<file path="src/rtl/star_if.sv">
// star_if: bus bundle between one STAR softmax tile controller and its helpers
// (input memory, CAM-subtract array, CAM/EXP array and exponent LUT).
//   master : the controller (drives requests, address, xi and match vectors)
//   slave  : the memory / CAM / LUT side (returns data, match vectors, LUT results)
interface star_if #(
    parameter int unsigned LUT_len = 64
);
    logic [7:0]         data;
    logic               data_req;
    logic [8:0]         data_addr;
    logic               CAMSUB_req;
    logic [7:0]         xi;
    logic [LUT_len-1:0] i_xi_MV;
    logic [LUT_len-1:0] o_xmax_MV;
    logic [LUT_len-1:0] o_xi_MV;
    logic               FindSub_req;
    logic               EXP_req;
    logic [LUT_len-1:0] i_sub_MV;
    logic [LUT_len-1:0] o_sub_MV;
    logic [31:0]        exp;
    logic [31:0]        Sum_exp;
    logic               finish;

    modport master (
        input  data, i_xi_MV, i_sub_MV, exp, Sum_exp,
        output data_req, data_addr, CAMSUB_req, xi, o_xmax_MV, o_xi_MV,
               FindSub_req, EXP_req, o_sub_MV, finish
    );

    modport slave (
        output data, i_xi_MV, i_sub_MV, exp, Sum_exp,
        input  data_req, data_addr, CAMSUB_req, xi, o_xmax_MV, o_xi_MV,
               FindSub_req, EXP_req, o_sub_MV, finish
    );
endinterface

</file>
<file path="src/rtl/star.sv">
// star: softmax datapath controller for one STAR accelerator tile.
// Streams rows of signed 8-bit samples from input memory, then sequences the
// CAM-subtract, FindSub and EXP phases per row, tracking the row maximum as a
// one-hot match vector and forwarding difference vectors to the LUT.
// Ports:
//   clk   : clock, all state changes on the rising edge
//   reset : asynchronous active-high reset
//   bus   : star_if master side (requests, address, xi, match vectors, finish)
// All bus outputs are registered.
module star #(
    parameter int unsigned Input_len = 16,
    parameter int unsigned LUT_len   = 64,
    parameter int unsigned N_INPUT   = (Input_len == 16) ? Input_len * Input_len
                                                         : Input_len * Input_len * Input_len
) (
    input  logic   clk,
    input  logic   reset,
    star_if.master bus
);
    localparam int unsigned NRows = N_INPUT / Input_len;
    localparam int unsigned KW    = (Input_len > 2) ? $clog2(Input_len) : 1;
    localparam int unsigned RW    = $clog2(NRows + 1);
    localparam logic [KW-1:0] KLast = KW'(Input_len - 1);
    localparam logic [RW-1:0] RLast = RW'(NRows - 1);

    typedef enum logic [2:0] {
        StIdle, StLoad, StCamsub, StFindsub, StExp, StDrain, StDone
    } state_e;

    state_e             state_q, state_d;
    logic [KW-1:0]      k_q, k_d;
    logic [RW-1:0]      r_q, r_d;
    logic [7:0]         buf_q [Input_len];
    logic [7:0]         buf_d [Input_len];

    logic               data_req_q, data_req_d;
    logic               camsub_req_q, camsub_req_d;
    logic               findsub_req_q, findsub_req_d;
    logic               exp_req_q, exp_req_d;
    logic               finish_q, finish_d;
    logic [8:0]         data_addr_q, data_addr_d;
    logic [7:0]         xi_q, xi_d;
    logic [LUT_len-1:0] xi_mv_q, xi_mv_d;
    logic [LUT_len-1:0] xmax_q, xmax_d;
    logic [LUT_len-1:0] sub_q, sub_d;

    // LUT results are part of the bus contract but not consumed here.
    logic unused_lut;
    assign unused_lut = ^{bus.exp, bus.Sum_exp};

    always_comb begin
        state_d = state_q;
        k_d     = k_q;
        r_d     = r_q;
        buf_d   = buf_q;
        xi_mv_d = xi_mv_q;
        xmax_d  = xmax_q;
        sub_d   = sub_q;

        unique case (state_q)
            StIdle: begin
                state_d = StLoad;
                k_d     = '0;
                r_d     = '0;
            end
            StLoad: begin
                buf_d[k_q] = bus.data;
                if (k_q == KLast) begin
                    state_d = StCamsub;
                    k_d     = '0;
                    xmax_d  = '0;
                end else begin
                    k_d = k_q + 1'b1;
                end
            end
            StCamsub: begin
                xi_mv_d = bus.i_xi_MV;
                // One-hot vectors order the same way as their bit positions.
                if (bus.i_xi_MV > xmax_q) begin
                    xmax_d = bus.i_xi_MV;
                end
                if (k_q == KLast) begin
                    state_d = StFindsub;
                    k_d     = '0;
                end else begin
                    k_d = k_q + 1'b1;
                end
            end
            StFindsub: begin
                if (k_q == KLast) begin
                    state_d = StExp;
                    k_d     = '0;
                end else begin
                    k_d = k_q + 1'b1;
                end
            end
            StExp: begin
                sub_d = bus.i_sub_MV;
                if (k_q == KLast) begin
                    state_d = StDrain;
                    k_d     = '0;
                end else begin
                    k_d = k_q + 1'b1;
                end
            end
            StDrain: begin
                // First drain cycle keeps the last vector visible, second shows 0.
                if (k_q == '0) begin
                    sub_d = '0;
                    k_d   = KW'(1);
                end else begin
                    k_d     = '0;
                    r_d     = r_q + 1'b1;
                    state_d = (r_q == RLast) ? StDone : StLoad;
                end
            end
            StDone: begin
                state_d = StDone;
            end
            default: begin
                state_d = StIdle;
            end
        endcase

        // Outputs are registered from the next state so they line up with it.
        data_req_d    = (state_d == StLoad);
        camsub_req_d  = (state_d == StCamsub);
        findsub_req_d = (state_d == StFindsub);
        exp_req_d     = (state_d == StExp);
        finish_d      = (state_d == StDone);
        data_addr_d   = data_addr_q;
        if (state_d == StLoad) begin
            data_addr_d = 9'(r_d) * 9'(Input_len) + 9'(k_d);
        end
        xi_d = (state_d == StCamsub) ? buf_q[k_d] : '0;
    end

    always_ff @(posedge clk or posedge reset) begin
        if (reset) begin
            state_q       <= StIdle;
            k_q           <= '0;
            r_q           <= '0;
            buf_q         <= '{default: '0};
            data_req_q    <= 1'b0;
            camsub_req_q  <= 1'b0;
            findsub_req_q <= 1'b0;
            exp_req_q     <= 1'b0;
            finish_q      <= 1'b0;
            data_addr_q   <= '0;
            xi_q          <= '0;
            xi_mv_q       <= '0;
            xmax_q        <= '0;
            sub_q         <= '0;
        end else begin
            state_q       <= state_d;
            k_q           <= k_d;
            r_q           <= r_d;
            buf_q         <= buf_d;
            data_req_q    <= data_req_d;
            camsub_req_q  <= camsub_req_d;
            findsub_req_q <= findsub_req_d;
            exp_req_q     <= exp_req_d;
            finish_q      <= finish_d;
            data_addr_q   <= data_addr_d;
            xi_q          <= xi_d;
            xi_mv_q       <= xi_mv_d;
            xmax_q        <= xmax_d;
            sub_q         <= sub_d;
        end
    end

    assign bus.data_req    = data_req_q;
    assign bus.data_addr   = data_addr_q;
    assign bus.CAMSUB_req  = camsub_req_q;
    assign bus.xi          = xi_q;
    assign bus.o_xi_MV     = xi_mv_q;
    assign bus.o_xmax_MV   = xmax_q;
    assign bus.FindSub_req = findsub_req_q;
    assign bus.EXP_req     = exp_req_q;
    assign bus.o_sub_MV    = sub_q;
    assign bus.finish      = finish_q;
endmodule

</file>
<file path="src/flat_wrapper.sv">
// flat-port wrapper written by rule: the top's interface ports become plain ports
module star_flat 
#(
    parameter int unsigned Input_len = 16,
    parameter int unsigned LUT_len   = 64,
    parameter int unsigned N_INPUT   = (Input_len == 16) ? Input_len * Input_len
                                                         : Input_len * Input_len * Input_len
)
  (clk, reset, bus_data, bus_i_xi_MV, bus_i_sub_MV, bus_exp, bus_Sum_exp, bus_data_req, bus_data_addr, bus_CAMSUB_req, bus_xi, bus_o_xmax_MV, bus_o_xi_MV, bus_FindSub_req, bus_EXP_req, bus_o_sub_MV, bus_finish);
  star_if #(.LUT_len(LUT_len)) bus_i ();
  input  logic clk;
  input  logic reset;
  input wire logic [$bits(bus_i.data)-1:0] bus_data;
  input wire logic [$bits(bus_i.i_xi_MV)-1:0] bus_i_xi_MV;
  input wire logic [$bits(bus_i.i_sub_MV)-1:0] bus_i_sub_MV;
  input wire logic [$bits(bus_i.exp)-1:0] bus_exp;
  input wire logic [$bits(bus_i.Sum_exp)-1:0] bus_Sum_exp;
  output wire logic [$bits(bus_i.data_req)-1:0] bus_data_req;
  output wire logic [$bits(bus_i.data_addr)-1:0] bus_data_addr;
  output wire logic [$bits(bus_i.CAMSUB_req)-1:0] bus_CAMSUB_req;
  output wire logic [$bits(bus_i.xi)-1:0] bus_xi;
  output wire logic [$bits(bus_i.o_xmax_MV)-1:0] bus_o_xmax_MV;
  output wire logic [$bits(bus_i.o_xi_MV)-1:0] bus_o_xi_MV;
  output wire logic [$bits(bus_i.FindSub_req)-1:0] bus_FindSub_req;
  output wire logic [$bits(bus_i.EXP_req)-1:0] bus_EXP_req;
  output wire logic [$bits(bus_i.o_sub_MV)-1:0] bus_o_sub_MV;
  output wire logic [$bits(bus_i.finish)-1:0] bus_finish;
  assign bus_i.data = bus_data;
  assign bus_i.i_xi_MV = bus_i_xi_MV;
  assign bus_i.i_sub_MV = bus_i_sub_MV;
  assign bus_i.exp = bus_exp;
  assign bus_i.Sum_exp = bus_Sum_exp;
  assign bus_data_req = bus_i.data_req;
  assign bus_data_addr = bus_i.data_addr;
  assign bus_CAMSUB_req = bus_i.CAMSUB_req;
  assign bus_xi = bus_i.xi;
  assign bus_o_xmax_MV = bus_i.o_xmax_MV;
  assign bus_o_xi_MV = bus_i.o_xi_MV;
  assign bus_FindSub_req = bus_i.FindSub_req;
  assign bus_EXP_req = bus_i.EXP_req;
  assign bus_o_sub_MV = bus_i.o_sub_MV;
  assign bus_finish = bus_i.finish;
  star #(.Input_len(Input_len), .LUT_len(LUT_len), .N_INPUT(N_INPUT)) u_core (.clk(clk), .reset(reset), .bus(bus_i));
endmodule
</file>
<file path="config.mk">
export PLATFORM = ihp-sg13g2
export DESIGN_NAME = star_flat
export DESIGN_NICKNAME = d
export VERILOG_FILES = /design/src/rtl/star_if.sv /design/src/rtl/star.sv /design/src/flat_wrapper.sv
export SDC_FILE = /design/constraint.sdc
export NUM_CORES = 1
export LEC_CHECK = 0
export BUFFER_PORTS_ARGS = -buffer_cell sg13g2_buf_2
export CORE_MARGIN = 20
export CORE_UTILIZATION = 55
export DETAILED_ROUTE_END_ITERATION = 12
export PLACE_DENSITY = 0.83
export SYNTH_ARGS = -nofsm -noshare
export SYNTH_HDL_FRONTEND = slang
export SYNTH_SLANG_ARGS = --single-unit
</file>
<file path="constraint.sdc">
create_clock -name clk -period 22.6 [get_ports clk]
set_input_delay 4.52 -clock clk [delete_from_list [all_inputs] [get_ports clk]]
set_output_delay 4.52 -clock clk [all_outputs]
set_load 0.01 [all_outputs]
</file>
Word level (Yosys, flattened, before mapping)
Cells that the tools add are included.
{"block": "word_totals", "reg_bits": 354, "latch_bits": 0, "ramBits": 0, "romBits": 0, "input_bits": 202, "elab_cells": 86, "memories": 0}
{"block": "classes", "add_sub_neg": 3, "mul": 0, "div": 0, "n_lt_le_gt_ge": 4, "eq_ne": 16, "shifts": 0, "muxes": 24, "n_bitwise": 2, "reduce_logical": 8}
{"operator": "one-hot mux 64 bit (2 select lines)", "n": 2}
{"operator": "2-to-1 mux 64 bit", "n": 3}
{"operator": "bitwise mux 128 bit", "n": 1}
{"operator": "> comparator 64 bit", "n": 1}
{"operator": "binary-select mux 8 bit (select 4 bit)", "n": 1}
{"operator": "demux 8 bit (select 4 bit)", "n": 1}
{"operator": "2-to-1 mux 8 bit", "n": 4}
{"operator": "one-hot mux 3 bit (7 select lines)", "n": 1}
{"operator": "2-to-1 mux 3 bit", "n": 6}
{"operator": "equality test 3 bit, second input constant", "n": 5}
{"operator": "equality test 3 x 2 -> 1 bit, second input constant", "n": 4}
{"operator": "one-hot mux 4 bit (3 select lines)", "n": 1}
{"operator": "greater-or-equal comparator 5 bit, second input constant", "n": 2}
{"operator": "NOT 4 -> 5 bit", "n": 2}
{"operator": "one-hot mux 5 bit (2 select lines)", "n": 1}
{"operator": "adder 9 x 4 -> 9 bit", "n": 1}
{"operator": "equality test 3 x 1 -> 1 bit, second input constant", "n": 2}
{"operator": "!= test 2 x 1 -> 1 bit, second input constant", "n": 3}
{"operator": "adder 5 x 1 -> 5 bit, second input constant", "n": 1}
{"operator": "equality test 5 x 4 -> 1 bit, second input constant", "n": 1}
{"operator": "less-than comparator 5 x 1 -> 1 bit, second input constant", "n": 1}
{"operator": "2-to-1 mux 5 bit", "n": 1}
{"operator": "adder 4 x 1 -> 4 bit, second input constant", "n": 1}
{"operator": "equality test 4 bit, second input constant", "n": 1}
{"operator": "9 further kinds", "n": 10}

Depth between registers and ports, before layout
Gate-level depths: netlist of the first run.
{"block": "logic_depth", "ltp_word": 8, "depth_mapped": 12, "depth_no_buf": 9}

Worst setup path after synthesis of the first run
Ideal clock, no wire load.
{"block": "synth_timing", "kind": "input to register", "start": "in bus_i_xi_MV[62]", "end": "reg u_core.xmax_q[19] (netlist: u_core.bus.o_xmax_MV[19])", "arrival_time_ns": 5.816, "path_slack_ns": 16.662, "stages": 11, "path_buffers": 2, "cell_sequence": "xnor2_1 > nand4_1 > or4_1 > nor4_2 > nand2_1 > a21o_1 > nand3_1 > nor2b_2 > buf_8 > buf_16 > mux2_1"}
{"block": "synth_via", "elab_chain_len": 3}
{"item": "start: declaration", "line_no": "flat_wrapper.sv:14", "source": "input wire logic [$bits(bus_i.i_xi_MV)-1:0] bus_i_xi_MV;"}
{"item": "> comparator 64 bit", "line_no": "star.sv:79", "source": "if (bus.i_xi_MV > xmax_q) begin"}
{"item": "!= test 2 x 1 -> 1 bit (no source line)"}
{"item": "AND reduction 3 bit (no source line)"}
{"item": "end signal: assignment", "line_no": "star.sv:167", "source": "xmax_q <= xmax_d;"}
{"item": "end: declaration", "line_no": "star.sv:44", "source": "logic [LUT_len-1:0] xmax_q, xmax_d;"}
No other way between the ends.
A chain may end at the register's enable or synchronous reset.

Worst setup path in the final report of the first run
{"block": "layout_timing", "start": "in bus_i_xi_MV[42]", "end": "reg u_core.xmax_q[43] (netlist: u_core.bus.o_xmax_MV[43])"}
Same word-level chain as after synthesis.

==> impl_results.md, run 1 <==
* Status: finished, final reports clean
* Post-synth cell types at 36
* Min Tclk post-route at ~6.8 ns
* Post-synth top area share at approximately 58%
* FF+latch count, synth at 354
* 1st-pass router iterations at 5
* Share of layout cells above drive strength 1 at 23.1%
* I/O Buffers at 351
* Reg2reg path depth at 10
* Crit path kind: input pin to register
* Critical Path Source Type: input pin
* DR WL/cell at approximately 35 um
* Ports at ~420
* Relative slew margins at approximately 60%
* Max-fanout violation count at 0
* Max Clk Rate at around 0.15 GHz
* CTS root buf: buf_8
* Die width at 273 um
* # H-tree levels at 3
* DRT iter0 DRCs at roughly 700
* Ys Warns at 1
* Net Count, Synth at ~1,600
* Reg2reg end: u_core.bus.xi[7]
* Final Wtd Congestion at ~0.49
* Vias in the first global route at approximately 13,000
* Post-layout net count at between 2,000 and 2,500
* Mapped cell area at 0.0298 mm^2
* Setup TNS at 0 ns
* Tapcell count at 0
* Drt total wl at 64,100 um
* Req. time, crit path at roughly 23 ns
* GRT Residual Overflow at 0
* Setup violators final at 0
* Top_reg_cell synth: dfrbpq_1
* Clock sink count at 354
* CTS clk-pin slew, worst paths at roughly 0.03 ns
* Crit-path max FO at 8
* Synthesis-to-layout area growth at 18.9%
* Core Util, Final at between 60% and 70%
* Floorplan die height at 273 um
* WP data arrival at 6.96 ns
* Hold EP: u_core.bus.data_addr[1]
* Synth top area cells: dfrbpq_1, mux2_1, mux4_1
* Setup Fix Bufs, Post-CTS at 0
* FILL cells at 2,293
* Fin Clk Skew at 0.0124 ns
* Critical R2R Launch: u_core.state_q[2]
* Max-cap violation count at 0
* Initial core utilization at between 50% and 60%
* Largest net degree at the start of global routing at 9
* DP Wirelength at slightly below 50,000 um
* CTS resizes at 0
* Hold WS at between 0.2 and 0.3 ns
* Total die area at 0.0744 mm^2
* Overall routing resource usage at approximately 11%
* VDD IR max at 0.729 mV
* HP Start: u_core.bus.data_addr[1]
* CTS max path bufs at 3
* R2r setup slk at 19.82 ns
* Routed Antenna Nets at 0
* Core Area at around 0.053 mm^2
* Period utilization at between 20 and 30%
* Leakage at between 1000 and 1500 nW
* Leading area contributor after synthesis: dfrbpq_1
* Worst setup EP type: register
* Post-Syn Instances at 1,353
* Hold Vio Cnt, Final at 0
* HP Class: register to register
* Post-Synthesis Mean Instance Area at approximately 22 um^2
* Slew of the pin with the lowest slew margin at about 1.0 ns
* Via/cell ratio at between 6 and 7
* CTS Buf Count at 54
* First-pass GRT wire length at roughly 95,000 um
* RSZ-0062 raised after global routing: false
* Latest clock arrival within the worst-skew pair at around 0.32 ns
* Ant diodes at 0
* Antenna violations before repair at 0
* CTS tree: done
* WHS Path Cells at 2
* Register area share after synthesis at between 50% and 60%
* # rows at 60
* Cell Pwr Density at 48.8 mW/mm^2
* DRC at 0
* Vias at 12,100
* Pins Over Slew Limit at 0
* CTS Hold Bufs at 0
-- state kept, by name (all words and copies together) (netlist names) --
register / cells
u_core.state_q: 3
u_core.bus.EXP_req: 1
u_core.r_q: 5
u_core.k_q: 4
u_core.bus.o_xmax_MV: 64
u_core.bus.CAMSUB_req: 1
u_core.bus.data_addr: 9
u_core.bus.o_xi_MV: 64
u_core.bus.finish: 1
u_core.bus.FindSub_req: 1
u_core.bus.xi: 8
u_core.bus.o_sub_MV: 64
u_core.bus.data_req: 1
u_core.buf_q: 128
-- cells in the mapped netlist (all sizes together) (30+ instances only) --
cell type and n:
and2 60, xnor2 30, inv 105, nor2b 41, mux2 216, nor2 57, a21o 70, o21ai 42
buf 91, dfrbpq 354, mux4 32, a22oi 70, nand2b 46
-- cells in the final DEF (no fill, tap or decap), drive strengths merged, types with 42 or more instances in the layout --
master / n
a22oi: 70
nor2: 57
o21ai: 42
a21o: 70
dfrbpq: 354
mux2: 216
nand2b: 46
buf: 549
inv: 105
and2: 60
-- area by class of cell --
type	instances	area, um^2	share of cell area, %
sequential	354	17300	48.9
multi-input combinational	803	10900	30.7
timing repair buffer	491	4200	11.9
clock buffer	58	2430	6.87
inverter	105	573	1.62
-- layer usage --
| metal | track usage [%] | wire length (um) |
|---|---|---|
| Metal4 | 0.296 | 2040 |
| Metal3 | 16.7 | 27800 |
| Metal5 | 0.0420 | 63 |
| Metal2 | 27.9 | 34200 |
-- critical path: stages --
cell	delay, ns
buf_2	0.08
xor2_1	0.10
nor4_1	0.18
nand4_1	0.26
nor4_2	0.29
nand2_1	0.10
a21o_1	0.14
nand3_1	0.05
nor2b_2	0.25
buf_1	0.26
buf_1	0.23
buf_1	0.27
mux2_1	0.22
-- worst max path at each step --
stage	slack [ns]	startpoint	to	depth (start not counted)
4_1_cts	15.85	bus_i_xi_MV[53]	u_core.bus.o_xmax_MV[54]	13
3_3_place_gp	15.55	bus_i_xi_MV[42]	u_core.bus.o_xmax_MV[40]	13
5_1_grt	15.69	bus_i_xi_MV[42]	u_core.bus.o_xmax_MV[54]	13
2_1_floorplan	11.91	reset	u_core.buf_q[0]	1
3_5_place_dp	15.54	bus_i_xi_MV[42]	u_core.bus.o_xmax_MV[43]	13
6_report	15.83	bus_i_xi_MV[42]	u_core.bus.o_xmax_MV[43]	13
-- power by group --
part,internal [mW],switching [mW]
logic,0.119,0.102
clock network,0.342,0.181
registers,0.931,0.0521
total,1.39,0.336
-- cell families after synthesis --
group	Yosys count	synth area share, %
mux	248	17.2
xor+xnor	46	2.24
compound gates	210	7.90
flops	354	58.2
buf+inv	196	5.27
simple gates	299	9.16
-- per-stage QoR --
| step | cell area (um^2) | setup slack (ns) | instances | total power [mW] |
|---|---|---|---|---|
| final | 35400 | 15.83 | 1811 | 1.73 |
| after CTS | 35400 | 15.85 | 1811 | 1.73 |
| after detailed placement | 33000 | 15.54 | 1753 | 1.21 |
| after floorplan | 29800 | 11.91 | 1353 | 1.12 |
| after global routing | 35400 | 15.69 | 1811 | 1.78 |
| after global placement | 33000 | 15.55 | 1753 | 1.20 |
(Power assumes the default switching activity.)
==> run 2, diff against run 1 <==
--- a/config.mk
+++ b/config.mk
@@ -5,11 +5,12 @@
 export SDC_FILE = /design/constraint.sdc
 export NUM_CORES = 1
 export LEC_CHECK = 0
+export ABC_AREA = 1
 export BUFFER_PORTS_ARGS = -buffer_cell sg13g2_buf_2
 export CORE_MARGIN = 20
-export CORE_UTILIZATION = 55
+export CORE_UTILIZATION = 50
 export DETAILED_ROUTE_END_ITERATION = 12
-export PLACE_DENSITY = 0.83
+export PLACE_DENSITY = 0.79
 export SYNTH_ARGS = -nofsm -noshare
 export SYNTH_HDL_FRONTEND = slang
 export SYNTH_SLANG_ARGS = --single-unit
==> constraint.sdc (replaced) <==
create_clock -name clk -period 5.7 [get_ports clk]
set_input_delay 1.14 -clock clk [delete_from_list [all_inputs] [get_ports clk]]
set_output_delay 1.14 -clock clk [all_outputs]
set_load 0.01 [all_outputs]
==> impl_results.md, run 2 <==
* Status: finished, final reports clean
* Period utilization at around 55%
* RSZ-0062 raised after global routing: false
* HP Start: u_core.buf_q[1]
* Total die area at roughly 0.086 mm^2
* Drt total wl at 70,700 um
* Placed Area at around 0.035 mm^2
* Max-cap violation count at 0
* Crit-path max FO at 8
* WL Metal2 at roughly 36,000 um
* Max incr delay on CP at 0.28 ns
* Fin Clk Skew at 0.00915 ns
* Ant diodes at 0
* Initial core utilization at roughly 50%
* VDD IR max at roughly 5.8 mV
* CTS root buf: buf_8
* Post-synth cell types at 35
* CTS tree: done
* Most instantiated library cell after synthesis: dfrbpq_1
* WP data arrival at 3.33 ns
* Crit path kind: input pin to register
* GRT Residual Overflow at 0
* Commonest non-fill, non-tap cells in the layout: dfrbpq_1, buf_2, nand2_1
* Routed Antenna Nets at 0
* Synthesis-to-layout area growth at 16.9%
* # H-tree levels at 3
* CTS max path bufs at 3
* I/O Buffers at 351
* Hold WS at approximately 0.29 ns
* Net switching power at 1.42 mW
* Overall routing resource usage at between 10% and 20%
* Metal4 Wirelength at between 3000 and 4000 um
* Hold EP: u_core.buf_q[1]
* Pins Over Slew Limit at 0
* Mapped cell area at approximately 0.032 mm^2
* Die width at 293 um
* Reg2reg path depth at 14
* Reg power frac at between 50% and 60%
* First-pass GRT wire length at between 100,000 and 150,000 um
* CTS clk-pin slew, worst paths at ~0.03 ns
* Clock sink count at roughly 350
* Slew of the pin with the lowest slew margin at 0.595 ns
* # rows at 66
* Post-route cell area at approximately 0.037 mm^2
* Vias in the first global route at approximately 15,000
* Antenna violations before repair at 0
* Tapcell count at 0
* Synth top area cells: dfrbpq_1, o21ai_1, nand2_1
* Leading area contributor after synthesis: dfrbpq_1
* Leakage at roughly 1900 nW
* Number of cells on the critical path at 21
* Post-Synthesis Mean Instance Area at approximately 16 um^2
* Setup Fix Bufs, Post-CTS at 0
* FF+latch count, synth at around 350
* Slowest CP cell: buf_1
* Commonest non-fill, non-tap cell in the layout: dfrbpq_1
* Relative slew margins at between 70% and 80%
* Metal3 wire length at between 30,000 and 40,000 um
* DRC at 0
* WHS Path Cells at 2
* Reg2reg end: u_core.bus.o_xmax_MV[46]
* Pint at 5.40 mW
* DP Wirelength at ~56,000 um
* CTS Buf Count at 54
* Cell family with most CP delay: simple AND/OR/NAND/NOR gates
* Top_reg_cell synth: dfrbpq_1
* Worst setup EP type: register
* Critical R2R Launch: u_core.state_q[1]
* Core Area at 0.0631 mm^2
* 1st-pass router iterations at 6
* Ys Warns at 1
* Vias at ~15,000
* Largest register FFs at ~130
* Share of layout cells above drive strength 1 at 24.3%
* DR WL/cell at ~28 um
* Min Tclk post-route at ~3.1 ns
* Max Clk Rate at 0.320 GHz
* Setup TNS at 0 ns
* Ports at around 420
* Largest Register: u_core.buf_q
* Via/cell ratio at between 6 and 7
* Setup violators final at 0
* Max-fanout violation count at 0
* Register area share after synthesis at a little over half
* CP most frequent cell: nand2_2
* Synth cell count leaders: dfrbpq_1, nand2_1, o21ai_1
* Post-Syn Instances at 1,990
* CP Cell Sequence: buf_2 -> inv_2 -> nand2_2 -> nand2_2 -> nor2_2 -> nand3_1 -> nor2_2 -> nand2_1 -> nor2_2 -> nand2_2 -> nand2_2 -> nand2_1 -> nand3_1 -> nand2_2 -> nand2_2 -> buf_1 -> buf_1 -> buf_1 -> buf_1 -> nand2_2 -> nand2_2
* Clock power share at between 30% and 40%
* Logic pwr share at between 10% and 20%
* Net Count, Synth at about 2,200
* DRT iter0 DRCs at between 900 and 1,000
* Floorplan die height at 293 um
* CTS resizes at 0
* HP Class: register to register
* Latest clock arrival within the worst-skew pair at between 0.3 and 0.4 ns
* Largest net degree at the start of global routing at 9
* Critical Path Source Type: input pin
* Hold Vio Cnt, Final at 0
* Post-synth top area share at 54.1%
* Req. time, crit path at 5.91 ns
* CTS Hold Bufs at 0
* Final Wtd Congestion at 0.530
* Post-layout net count at between 2,000 and 3,000
* R2r setup slk at between 3 and 4 ns
* Cell Pwr Density at between 150 and 200 mW/mm^2
* Sw Share at a little over a fifth
* CP bufs+invs at 6
run 2: worst max path at each step:
stage                     from                       end  slack (ns)
2_1_floorplan            reset           u_core.buf_q[0]        1.35
3_3_place_gp   bus_i_xi_MV[31]  u_core.bus.o_xmax_MV[45]        2.32
3_5_place_dp   bus_i_xi_MV[31]  u_core.bus.o_xmax_MV[46]        2.24
4_1_cts        bus_i_xi_MV[31]  u_core.bus.o_xmax_MV[46]        2.59
5_1_grt        bus_i_xi_MV[23]  u_core.bus.o_xmax_MV[44]        2.38
6_report       bus_i_xi_MV[23]  u_core.bus.o_xmax_MV[46]        2.57
run 2: cells by family (layout without fill, tap and decap cells):
logic type                after synthesis  in the layout  synth area share [%]
xor gates and xnor gates               10             10                 0.453
and+or+nand+nor                       884            884                  23.8
AOI/OAI and AO/OA                     394            394                  11.9
muxes                                   5              5                 0.283
buffers and inverters                 343            842                  9.36
DFF                                   354            354                  54.1
run 2: area by class of cell:
| type | instances | area [um^2] |
|---|---|---|
| fillers | 3318 | 25600 |
| flip-flops and latches | 354 | 17300 |
| multi-input cells | 1293 | 11700 |
| repair buffers | 560 | 4700 |
| clock buffers | 58 | 2430 |
| inverters | 224 | 1290 |
run 2: metal layers:
metal,track usage [%],vias up,share of wire (%)
Metal4,0.511,2,4.4
Metal1,-,7662,-
Metal5,0,-,0.0014
Metal2,25.8,7223,51
Metal3,16.2,446,44
run 2: stage by stage:
stage	total power [mW]	setup WS (ns)	instances	util [%]
finish	6.82	2.57	2489	59.4
floorplan	4.35	1.35	1990	-
CTS	6.82	2.59	2489	59.4
detailed placement	4.75	2.24	2431	55.5
global route	7.03	2.38	2489	59.4
global placement	4.70	2.32	2431	55.5
run 2: power by group through the flow:
stage | combinational [mW] | sequential [mW] | clock, mW
floorplan | 0.503 | 3.85 | 0
global placement | 0.877 | 3.82 | 0
detailed placement | 0.914 | 3.83 | 0
CTS | 0.922 | 3.81 | 2.09
global route | 1.01 | 3.84 | 2.18
finish | 0.920 | 3.82 | 2.09
run 2: worst register-to-register path, stage by stage (launching register included):
cell	delay, ns
dfrbpq_1	0.26
inv_2	0.06
nor2_1	0.08
inv_1	0.06
nor2_1	0.46
inv_4	0.17
a21oi_1	0.12
nand2_2	0.11
nand2_2	0.12
buf_1	0.24
buf_1	0.21
buf_1	0.22
buf_1	0.28
nand2_2	0.10
nand2_2	0.04
